File: config.mk
export PLATFORM = asap7
export DESIGN_NAME = cmp_pipe_lock_flat
export DESIGN_NICKNAME = d
export VERILOG_FILES = /design/src/rtl/cmp_pkg.sv /design/src/rtl/cmp_pipe_lock_if.sv /design/src/rtl/cmp_lane.sv /design/src/rtl/cmp_pipe_lock.sv /design/src/flat_wrapper.sv
export SDC_FILE = /design/constraint.sdc
export NUM_CORES = 1
export LEC_CHECK = 0
export BUFFER_PORTS_ARGS = -buffer_cell BUFx2_ASAP7_75t_R
export CORE_UTILIZATION = 55
export CORNER = BC
export DETAILED_ROUTE_END_ITERATION = 8
export PLACE_DENSITY = 0.8
export REMOVE_ABC_BUFFERS = 1
export SETUP_SLACK_MARGIN = 5.0
export SYNTH_ARGS = -nofsm -noshare
export SYNTH_HDL_FRONTEND = slang
export SYNTH_SLANG_ARGS = --single-unit
File: constraint.sdc
# times in ps, capacitances in fF
create_clock -name CLK -period 350 [get_ports CLK]
set_input_delay 17.5 -clock CLK [delete_from_list [all_inputs] [get_ports CLK]]
set_output_delay 17.5 -clock CLK [all_outputs]
set_load 1 [all_outputs]
File: src/rtl/cmp_pkg.sv
// Shared types for the multi-lane comparator: one-hot compare result and lock FSM states.
package cmp_pkg;

    localparam int unsigned CMP_W = 3;

    typedef enum logic [2:0] {
        CMP_LT = 3'b001,
        CMP_EQ = 3'b010,
        CMP_GT = 3'b100
    } cmp_res_t;

    typedef enum logic [1:0] {
        IDLE,
        MATCH,
        LOCK
    } lock_state_t;

    // Collapse lt/gt flags into the one-hot result; neither set means equal.
    function automatic cmp_res_t cmp_encode(input logic lt, input logic gt);
        cmp_res_t r;
        if (lt)      r = CMP_LT;
        else if (gt) r = CMP_GT;
        else         r = CMP_EQ;
        return r;
    endfunction

endpackage

File: src/rtl/cmp_pipe_lock_if.sv
// Operand/result valid-ready bus of cmp_pipe_lock; slave is the comparator side.
interface cmp_pipe_lock_if #(
    parameter int unsigned WIDTH = 8,
    parameter int unsigned LANES = 2
);
    import cmp_pkg::*;

    localparam int unsigned DW    = LANES * WIDTH;
    localparam int unsigned RES_W = LANES * CMP_W;

    logic             in_valid;
    logic             in_ready;
    logic [DW-1:0]    a;
    logic [DW-1:0]    b;
    logic             signed_mode;
    logic             out_valid;
    logic             out_ready;
    logic [RES_W-1:0] res;

    modport master (
        output in_valid, a, b, signed_mode, out_ready,
        input  in_ready, out_valid, res
    );

    modport slave (
        input  in_valid, a, b, signed_mode, out_ready,
        output in_ready, out_valid, res
    );

endinterface

File: src/rtl/cmp_lane.sv
// Single-lane combinational magnitude compare; signed path exists only with CMP_SIGNED_EN.
module cmp_lane
    import cmp_pkg::*;
#(
    parameter int unsigned WIDTH = 8
) (
`ifdef CMP_SIGNED_EN
    input  logic             signed_mode,
`endif
    input  logic [WIDTH-1:0] a,
    input  logic [WIDTH-1:0] b,
    output cmp_res_t         res
);

    logic lt;
    logic gt;

    always_comb begin
        lt = a < b;
        gt = a > b;
`ifdef CMP_SIGNED_EN
        if (signed_mode) begin
            lt = $signed(a) < $signed(b);
            gt = $signed(a) > $signed(b);
        end
`endif
        res = cmp_encode(lt, gt);
    end

endmodule

File: src/rtl/cmp_pipe_lock.sv
// Multi-lane comparator with 2-stage valid/ready pipe, sticky GT/LT flags and all-equal lock FSM.
// Define CMP_SIGNED_EN to honour the per-beat signed_mode input.
module cmp_pipe_lock
    import cmp_pkg::*;
#(
    parameter int unsigned WIDTH  = 8,
    parameter int unsigned LANES  = 2,
    parameter int unsigned LOCK_N = 3,
    parameter int unsigned CNT_W  = 4
) (
    input  logic             CLK,
    input  logic             nRST,
    cmp_pipe_lock_if.slave   bus,
    input  logic             clr_sticky,
    output logic             sticky_gt,
    output logic             sticky_lt,
    output logic [CNT_W-1:0] eq_run,
    output logic             lock
);

    localparam int unsigned DW    = LANES * WIDTH;
    localparam int unsigned RES_W = LANES * CMP_W;
    localparam int unsigned RUN_W = CNT_W + 1;
    localparam logic [CNT_W-1:0] RUN_MAX = '1;

    logic             s1_valid;
    logic [DW-1:0]    s1_a;
    logic [DW-1:0]    s1_b;
`ifdef CMP_SIGNED_EN
    logic             s1_signed;
`endif
    logic             s2_valid;
    logic [RES_W-1:0] res_q;
    logic [RES_W-1:0] res_d;
    cmp_res_t         lane_res [LANES];

    logic s2_can_load_c;
    logic in_ready_c;
    logic hs_c;
    logic all_eq_c;
    logic any_gt_c;
    logic any_lt_c;
    logic [RUN_W-1:0] run_next_c;

    lock_state_t state_q;
    lock_state_t state_d;

    assign s2_can_load_c = !s2_valid || bus.out_ready;
    assign in_ready_c    = !nRST && (!s1_valid || s2_can_load_c);
    assign hs_c          = s2_valid && bus.out_ready;

    assign bus.in_ready  = in_ready_c;
    assign bus.out_valid = s2_valid;
    assign bus.res       = res_q;

    for (genvar i = 0; i < LANES; i++) begin : g_lane
        cmp_lane #(.WIDTH(WIDTH)) u_lane (
`ifdef CMP_SIGNED_EN
            .signed_mode (s1_signed),
`endif
            .a           (s1_a[i*WIDTH +: WIDTH]),
            .b           (s1_b[i*WIDTH +: WIDTH]),
            .res         (lane_res[i])
        );
    end

    always_comb begin
        res_d = '0;
        for (int unsigned i = 0; i < LANES; i++) begin
            res_d[i*CMP_W +: CMP_W] = lane_res[i];
        end
    end

    // S1 holds operands while S2 is stalled; S2 holds the result until the consumer takes it.
    always_ff @(posedge CLK) begin
        if (nRST) begin
            s1_valid  <= 1'b0;
            s1_a      <= '0;
            s1_b      <= '0;
`ifdef CMP_SIGNED_EN
            s1_signed <= 1'b0;
`endif
            s2_valid  <= 1'b0;
            res_q     <= '0;
        end else begin
            if (in_ready_c) begin
                s1_valid <= bus.in_valid;
                if (bus.in_valid) begin
                    s1_a      <= bus.a;
                    s1_b      <= bus.b;
`ifdef CMP_SIGNED_EN
                    s1_signed <= bus.signed_mode;
`endif
                end
            end
            if (s2_can_load_c) begin
                s2_valid <= s1_valid;
                if (s1_valid) res_q <= res_d;
            end
        end
    end

    always_comb begin
        all_eq_c = 1'b1;
        any_gt_c = 1'b0;
        any_lt_c = 1'b0;
        for (int unsigned i = 0; i < LANES; i++) begin
            all_eq_c = all_eq_c & res_q[i*CMP_W + 1];
            any_gt_c = any_gt_c | res_q[i*CMP_W + 2];
            any_lt_c = any_lt_c | res_q[i*CMP_W];
        end
    end

    // A set on the handshake outranks a coincident clear.
    always_ff @(posedge CLK) begin
        if (nRST) begin
            sticky_gt <= 1'b0;
            sticky_lt <= 1'b0;
            eq_run    <= '0;
        end else begin
            if (hs_c && any_gt_c) sticky_gt <= 1'b1;
            else if (clr_sticky)  sticky_gt <= 1'b0;
            if (hs_c && any_lt_c) sticky_lt <= 1'b1;
            else if (clr_sticky)  sticky_lt <= 1'b0;
            if (hs_c) begin
                if (!all_eq_c)             eq_run <= '0;
                else if (eq_run != RUN_MAX) eq_run <= eq_run + CNT_W'(1);
            end
        end
    end

    always_ff @(posedge CLK) begin
        if (nRST) begin
            state_q <= IDLE;
            lock    <= 1'b0;
        end else begin
            state_q <= state_d;
            lock    <= (state_d == LOCK);
        end
    end

    always_comb begin
        state_d    = state_q;
        run_next_c = RUN_W'(eq_run) + RUN_W'(1);
        if (hs_c) begin
            case (state_q)
                IDLE:    if (all_eq_c) state_d = (LOCK_N == 1) ? LOCK : MATCH;
                MATCH: begin
                    if (!all_eq_c)                        state_d = IDLE;
                    else if (run_next_c == RUN_W'(LOCK_N)) state_d = LOCK;
                end
                LOCK:    if (!all_eq_c) state_d = IDLE;
                default: state_d = IDLE;
            endcase
        end
    end

endmodule

File: src/flat_wrapper.sv
// flat-port wrapper written by rule: the top's interface ports become plain ports
module cmp_pipe_lock_flat import cmp_pkg::*;
#(
    parameter int unsigned WIDTH  = 8,
    parameter int unsigned LANES  = 2,
    parameter int unsigned LOCK_N = 3,
    parameter int unsigned CNT_W  = 4
)
  (CLK, nRST, clr_sticky, sticky_gt, sticky_lt, eq_run, lock, bus_in_valid, bus_a, bus_b, bus_signed_mode, bus_out_ready, bus_in_ready, bus_out_valid, bus_res);
  cmp_pipe_lock_if #(.WIDTH(WIDTH), .LANES(LANES)) bus_i ();
  input  logic CLK;
  input  logic nRST;
  input  logic clr_sticky;
  output logic sticky_gt;
  output logic sticky_lt;
  output logic [CNT_W-1:0] eq_run;
  output logic lock;
  input wire logic [$bits(bus_i.in_valid)-1:0] bus_in_valid;
  input wire logic [$bits(bus_i.a)-1:0] bus_a;
  input wire logic [$bits(bus_i.b)-1:0] bus_b;
  input wire logic [$bits(bus_i.signed_mode)-1:0] bus_signed_mode;
  input wire logic [$bits(bus_i.out_ready)-1:0] bus_out_ready;
  output wire logic [$bits(bus_i.in_ready)-1:0] bus_in_ready;
  output wire logic [$bits(bus_i.out_valid)-1:0] bus_out_valid;
  output wire logic [$bits(bus_i.res)-1:0] bus_res;
  assign bus_i.in_valid = bus_in_valid;
  assign bus_i.a = bus_a;
  assign bus_i.b = bus_b;
  assign bus_i.signed_mode = bus_signed_mode;
  assign bus_i.out_ready = bus_out_ready;
  assign bus_in_ready = bus_i.in_ready;
  assign bus_out_valid = bus_i.out_valid;
  assign bus_res = bus_i.res;
  cmp_pipe_lock #(.WIDTH(WIDTH), .LANES(LANES), .LOCK_N(LOCK_N), .CNT_W(CNT_W)) u_core (.CLK(CLK), .nRST(nRST), .bus(bus_i), .clr_sticky(clr_sticky), .sticky_gt(sticky_gt), .sticky_lt(sticky_lt), .eq_run(eq_run), .lock(lock));
endmodule
# ---- Word level (Yosys, flattened, before mapping)
# Cells that the tools add are included.
dict set report totals {
  output_inout_bits 15
  regBits 49
}
dict set report classes {
  n_lt_le_gt_ge 4
  n_reduce_logical 15
  n_addsub 2
  bitwise 3
  mux 15
  eq_ne 6
}
# cell count
set op_table {}
lappend op_table {{$gt 8x8->1} 2}
lappend op_table {{$lt 8x8->1} 2}
lappend op_table {{$mux 3} 4}
lappend op_table {{$mux 2} 5}
lappend op_table {{$mux 4} 2}
lappend op_table {{$pmux 2 s3} 1}
lappend op_table {{$reduce_and 2->1} 3}
lappend op_table {{$add 4x1->5 const B} 1}
lappend op_table {{$eq 5x2->1 const B} 1}
lappend op_table {{$add 4x1->4 const B} 1}
lappend op_table {{$eq 2x2->1 const B} 2}
lappend op_table {{$logic_and 1x1->1} 4}
lappend op_table {{$ne 4x4->1 const B} 1}
lappend op_table {{$reduce_bool 2->1} 2}
lappend op_table {{$logic_not 1->1} 3}
lappend op_table {{$mux 1} 3}
lappend op_table {{$eq 2x1->1 const B} 1}
lappend op_table {{$logic_not 2->1} 1}
lappend op_table {{$logic_or 1x1->1} 2}
lappend op_table {{$ne 2x2->1 const B} 1}
lappend op_table {{$or 1x1->1} 2}
lappend op_table {{$and 1x1->1} 1}

# ---- Depth between registers and ports, before layout
# Gate-level depths: netlist of run 1.
dict set report logic_depth {
  ltp_word 7
  ltp_mapped 8
  mapped_depth_nobuf 5
}

# ---- Modules after synthesis
# Synthesis of run 1 repeated with hierarchy kept, for this count alone.
dict set report unflattened {
  hier_cells 295
  area_unflattened_um2 38.958
}
# module seq_area_each_um2 cells_per_inst area_per_inst_um2 n_inst
set modules_own_cells {}
lappend modules_own_cells {cmp_pipe_lock 14.288 229 32.076 1}
lappend modules_own_cells {cmp_lane 0.000 33 3.441 2}

# ---- Worst setup path after synthesis of run 1
# Ideal clock, no wire load.
dict set report synth_timing {
  kind {reg2reg}
  from {register u_core.s1_valid}
  to {register u_core.s1_a[15]}
  stages_incl_launch_ff 8
  setup_ps 15.0
  required_ps 335.0
  slack_ps 177.7
  arrival_ps 157.3
  period_less_slack_ps 172.3
  path_cell_list {DFFHQNx1 > OR3x1 > AND3x2 > BUFx12f > BUFx12f > OR3x1 > INVx1 > AO21x2}
}
dict set report synth_via {
  elab_chain_cells 4
}
# element line
set synth_rtl {}
lappend synth_rtl {{start, declared} cmp_pipe_lock.sv:26} ;# logic s1_valid;
lappend synth_rtl {{start signal, assigned} cmp_pipe_lock.sv:87} ;# s1_valid <= bus.in_valid;
lappend synth_rtl {{$logic_not 1->1} cmp_pipe_lock.sv:49} ;# assign in_ready_c = !nRST && (!s1_valid || s2_can_load_c);
lappend synth_rtl {{$logic_or 1x1->1} cmp_pipe_lock.sv:49}
lappend synth_rtl {{$logic_and 1x1->1} cmp_pipe_lock.sv:49}
lappend synth_rtl {{$reduce_and 2->1 (no source line)} -}
lappend synth_rtl {{end signal, assigned} cmp_pipe_lock.sv:89} ;# s1_a <= bus.a;
lappend synth_rtl {{end, declared} cmp_pipe_lock.sv:27} ;# logic [DW-1:0] s1_a;
# No other way between the ends.
# A chain may end at the register's enable or synchronous reset.

# ---- Final worst setup path of run 1
dict set report layout_timing {
  from {register u_core.s1_valid}
  to {register u_core.s1_b[10]}
}
dict set report layout_via {
  elab_chain_cells 4
}
# element line
set layout_rtl {}
lappend layout_rtl {{$logic_not 1->1} cmp_pipe_lock.sv:49}
lappend layout_rtl {{$logic_or 1x1->1} cmp_pipe_lock.sv:49}
lappend layout_rtl {{$logic_and 1x1->1} cmp_pipe_lock.sv:49}
lappend layout_rtl {{$reduce_and 2->1 (no source line)} -}
lappend layout_rtl {{end signal, assigned} cmp_pipe_lock.sv:90} ;# s1_b <= bus.b;
lappend layout_rtl {{end, declared} cmp_pipe_lock.sv:28} ;# logic [DW-1:0] s1_b;
# No other way between the ends.

==> results_dict.tcl, run 1 <==
set metrics [dict create \
    fin_crit_sh 0.661 \
    cellLeakagePower_nw 28.0 \
    io_pins 53 \
    die_w_um 10.2 \
    ys_types 33 \
    power_mw 0.443 \
    finalSetupViolCount 0 \
    worstPathArrival_ps 263 \
    synth_warnings 1 \
    fin_crit_ps 231 \
    hp-class "in2reg" \
    seqPwrFrac 0.542 \
    finalHoldViolCount 0 \
    power_density_mw_per_mm2 9640 \
    vias 2773 \
    io_buffers 51 \
    synth_area_um2 36.7 \
    numClockSinks 49 \
    cp.required_ps 382 \
    num-fill-cells 347 \
    drv_slew 0 \
    rr_worst_depth 5 \
    register_area_um2 14.3 \
    max_freq_ghz 4.32 \
    grt_first_pass_wirelength_um 1080 \
    avgRoutedWirePerCell_um 1.37 \
    cts_tree "done" \
    drive_gt1_frac 0.467 \
    final_util 0.724 \
    drc 0 \
    rows 29 \
    layout_common_cells "BUFx2, INVx1, DFFHQNx1" \
    antenna_cells 0 \
    outcome "finished clean" \
    dpl.cell_count 394 \
    crit_type "reg2reg" \
    cp-end-kind "flop" \
    numCtsBuffers 5 \
    m3_length_um 323 \
    synthArstFlopShare 0 \
    gp_congestion 0.527 \
    die_h_um 10.2 \
    path_clk_slew_ps 32 \
    final_area_um2 45.9 \
    cts_setup_buffers 0 \
    pwr-share-clk 0.225 \
    core_um2 63.4 \
    vias_per_cell 5.91 \
    drtIter0Drc 66 \
    switching_power_mw 0.121 \
    synth_area_per_cell_um2 0.124 \
    p_comb_frac 0.233 \
    reg2reg_slack_ps 119 \
    crit_path_end "u_core.s1_b[10]$_SDFFE_PP0P_" \
    netSwitchingFraction 0.274 \
    skew_ps 3.90 \
    clk_latency_ps 42 \
    rr_endpoint "u_core.s1_b[10]$_SDFFE_PP0P_" \
    slew_headroom 0.445 \
    worst_slew_pin_slew_ps 178 \
    r2r-start "u_core.s1_valid$_SDFFE_PP0P_" \
    ir_worst_vdd_uv 2410 \
    synth_top_flop_cell "DFFHQNx1" \
    die_area_um2 103 \
    wl_m2_um 226 \
    grt_max_degree 65 \
    root_buffer "BUFx2" \
    start_util 0.579 \
    hpwlAfterDp_um 428 \
    final_common_cell "BUFx2" \
    fin_tns_setup_ps 0 \
    internal_power_mw 0.321 \
    final_cells 469 \
    multi_input_area_um2 17.5 \
    fin_nets 448 \
    dpl_cell_area_um2 40.4 \
    grt-ovfl-total 0 \
    ys_ff_latch 49 \
    grt_pass1_vias 2777 \
    antenna_left 0 \
    rsz0062_at_grt "false" \
    m4_length_um 45 \
    start_kind "flop" \
    h-tree-depth 2 \
    path_max_fanout 64 \
    top_layer "M5" \
    track_usage 0.0803 \
    synthToLayoutAreaGrowth_pct 25.0 \
    cp-startpoint "u_core.s1_valid$_SDFFE_PP0P_" \
    first_pass_iters 4 \
    clk_path_buf_depth 2 \
    synth_seq_area_share 0.389 \
    totalWireLength_um 642 \
    synthCells 296 \
    maxCapViolations 0 \
]
## worst max-delay path, cell delays in order (launching register included)
cell and delay (ps):
DFFHQNx1 51, OR3x1 31, AND3x2 61, OR3x1 36, INVx1 7, AO21x2 12
## power by group through the flow
stage,clock (mW),combinational (mW),sequential (mW)
6_report,0.0995,0.103,0.240
5_1_grt,0.106,0.108,0.241
4_1_cts,0.100,0.102,0.240
3_5_place_dp,0,0.0864,0.248
3_3_place_gp,0,0.0857,0.247
2_1_floorplan,0,0.0662,0.246
## layout make-up
| class | instances | share of cell area |
|---|---|---|
| timing repair buffer | 119 | 0.189 |
| clock inverter | 1 | 0.00159 |
| multi-input combinational | 164 | 0.381 |
| inverter | 71 | 0.0683 |
| tap | 58 | 0.0368 |
| sequential | 49 | 0.311 |
| clock buffer | 7 | 0.0121 |
## cells by family after synthesis
logic type,synth area share
AOI/OAI and AO/OA,0.235
xor gates and xnor gates,0.0663
buffers and inverters,0.135
DFF,0.389
and+or+nand+nor,0.175
## worst min-delay path by stage
stage                          from                        endpoint  slack, ps  cells past startpoint
after floorplan                nRST  u_core.bus.res[0]$_SDFFE_PP0P_         12                      1
after global routing      bus_b[11]    u_core.s1_b[11]$_SDFFE_PP0P_       -0.4                      3
after detailed placement   bus_a[3]     u_core.s1_a[3]$_SDFFE_PP0P_         33                      2
after CTS                 bus_a[11]    u_core.s1_a[11]$_SDFFE_PP0P_       0.02                      3
after global placement     bus_a[4]     u_core.s1_a[4]$_SDFFE_PP0P_         33                      2
final                     bus_b[11]    u_core.s1_b[11]$_SDFFE_PP0P_          1                      3
## cell usage after synthesis (2+ instances only)
cell / number / area [µm²]
AND3x1: 3 / 0.262
NAND2x1: 9 / 0.787
OR3x1: 39 / 3.41
AND5x1: 2 / 0.233
AOI21x1: 7 / 0.816
DFFHQNx1: 49 / 14.3
BUFx4f: 3 / 0.350
OAI21x1: 3 / 0.350
AND2x2: 4 / 0.350
XNOR2x2: 13 / 2.08
AO21x2: 25 / 2.55
NOR2x1: 6 / 0.525
OA21x2: 7 / 0.714
OAI22x1: 2 / 0.292
OR2x2: 5 / 0.437
AO21x1: 15 / 1.31
OA211x2: 6 / 0.700
AO22x1: 3 / 0.394
INVx1: 70 / 3.06
BUFx12f: 4 / 1.05
BUFx2: 4 / 0.292
XNOR2x1: 2 / 0.350
AO221x1: 5 / 0.729
## sequential cells by signal, indices dropped and copies added, names as in the netlist
| name | cells |
|---|---|
| u_core.bus.out_valid | 1 |
| u_core.s1_b | 16 |
| u_core.s1_valid | 1 |
| u_core.state_q | 2 |
| u_core.bus.res | 6 |
| u_core.sticky_lt | 1 |
| u_core.sticky_gt | 1 |
| u_core.eq_run | 4 |
| u_core.s1_a | 16 |
| u_core.lock | 1 |
## per-stage QoR
step           hold slack [ps]  worst slack, ps
6_report                  1.39              119
5_1_grt                 -0.359              108
4_1_cts                 0.0226              127
3_5_place_dp              33.0              132
3_3_place_gp              32.9              135
2_1_floorplan             12.2              151
## metal layers
| layer | track usage | vias to the layer above |
|---|---|---|
| M3 | 0.175 | 115 |
| M4 | 0.0266 | 37 |
| M1 | - | 1190 |
| M2 | 0.152 | 1431 |
| M6 | 0 | 0 |
| M5 | 0.0361 | 0 |
| M7 | 0 | - |
## repair_timing
item,in CTS,in global routing
hold buffers,64,3
gates resized for setup,0,0
endpoints found under the hold margin,38,3
Note: power is estimated with default switching activity, not from simulation.
==> run 2, diff against run 1 <==
Clock period 350 ps to 230 ps, I/O delays scaled along.
==> results_dict.tcl, run 2 (synthesized netlist as in run 1, its figures left out) <==
set metrics [dict create \
    clk_path_buf_depth 2 \
    power_mw 0.725 \
    root_buffer "BUFx2" \
    antenna_left 0 \
    skew_ps 4.19 \
    numClockSinks 49 \
    worst_slew_pin_slew_ps 56.9 \
    grt-ovfl-total 0 \
    antenna_cells 0 \
    die_area_um2 103 \
    fin_tns_setup_ps 0 \
    final_util 0.738 \
    start_util 0.579 \
    finalHoldViolCount 0 \
    final_area_um2 46.8 \
    rows 29 \
    io_buffers 51 \
    fin_nets 454 \
    final_common_cell "BUFx2" \
    drive_gt1_frac 0.475 \
    holdWs_ps 1.79 \
    power_density_mw_per_mm2 15500 \
    worstPathArrival_ps 221 \
    grt_pass1_vias 2831 \
    multi_input_area_um2 17.5 \
    dpl_cell_area_um2 40.7 \
    h-tree-depth 2 \
    hpwlAfterDp_um 443 \
    cts_tree "done" \
    die_w_um 10.2 \
    vias_per_cell 5.84 \
    drc 0 \
    ir_worst_vdd_uv 3850 \
    start_kind "flop" \
    die_h_um 10.2 \
    cp-end-kind "flop" \
    cellLeakagePower_nw 28.8 \
    cp.required_ps 263 \
    layout_common_cells "BUFx2, INVx1, DFFHQNx1" \
    fin_crit_sh 0.816 \
    totalWireLength_um 634 \
    path_max_fanout 42 \
    vias 2775 \
    register_area_um2 14.3 \
    drv_slew 0 \
    slew_headroom 0.822 \
    num-fill-cells 346 \
    synthToLayoutAreaGrowth_pct 27.4 \
    final_cells 475 \
    rsz0062_at_grt "false" \
    drtIter0Drc 80 \
    core_um2 63.4 \
    crit_type "reg2reg" \
    cts_setup_buffers 0 \
    dpl.cell_count 396 \
    track_usage 0.0811 \
    path_clk_slew_ps 32 \
    max_freq_ghz 5.33 \
    grt_max_degree 46 \
    io_pins 53 \
    avgRoutedWirePerCell_um 1.33 \
    clk_latency_ps 42 \
    dp_worst_setup_slack_ps 51.8 \
    outcome "finished clean" \
    hp-class "in2reg" \
    fin_crit_ps 188 \
    fin_ws_ps 42.3 \
    first_pass_iters 3 \
    grt_first_pass_wirelength_um 1080 \
    gp_congestion 0.526 \
    maxCapViolations 0 \
    numCtsBuffers 5 \
    finalSetupViolCount 0 \
]
==> run 2: cell types whose count changed in the layout (fill, tap and decap cells not counted) <==
| cell | delta |
|---|---|
| BUFx6f | +2 |
| INVx3 | -1 |
| BUFx2 | +5 |
| BUFx4f | -1 |
| BUFx24 | +1 |
==> run 2: what timing repair did <==
action | 4_1_cts | 5_1_grt
hold buffers | 71 | 0
gates resized for setup | 0 | 0
endpoints found under the hold margin | 38 | 0
==> run 2: area by class of cell <==
cell class / instances / area share
multi-input cells: 164 / 0.373
flip-flops and latches: 49 / 0.305
repair buffers: 125 / 0.198
inverters: 71 / 0.0670
well taps: 58 / 0.0361
clock buffers: 8 / 0.0202
==> run 2: worst max-delay path, cell delays in order (launching register included) <==
cell and delay (ps):
DFFHQNx1 51, OR3x1 30, AND3x2 19, BUFx6f 19, OR3x1 27, INVx1 7
AO21x2 12
==> run 2: power breakdown <==
part,switching (mW),internal (mW),total (mW)
sequential,0.0209,0.344,0.365
combinational,0.0607,0.0992,0.160
clock,0.102,0.0985,0.201
total,0.184,0.542,0.725
==> run 2: layer usage <==
metal  global-route usage  vias to the layer above  wire (µm)
M1                      -                     1203          -
M7                      0                        -          0
M4                 0.0286                       37         43
M6                      0                        0          0
M3                  0.179                       94        327
M5                 0.0407                        0         42
M2                  0.145                     1441        221
==> run 2: final timing paths <==
kind,startpoint,end,slack [ps],depth (start not counted)
worst min register to register,u_core.bus.res[3]$_SDFFE_PP0P_,u_core.bus.res[3]$_SDFFE_PP0P_,48,2
worst max register to register,u_core.s1_valid$_SDFFE_PP0P_,u_core.s1_b[10]$_SDFFE_PP0P_,42,6
worst max-delay path,u_core.s1_valid$_SDFFE_PP0P_,u_core.s1_b[10]$_SDFFE_PP0P_,42,6
worst min-delay path,nRST,u_core.eq_run[1]$_SDFFE_PP0P_,2,4
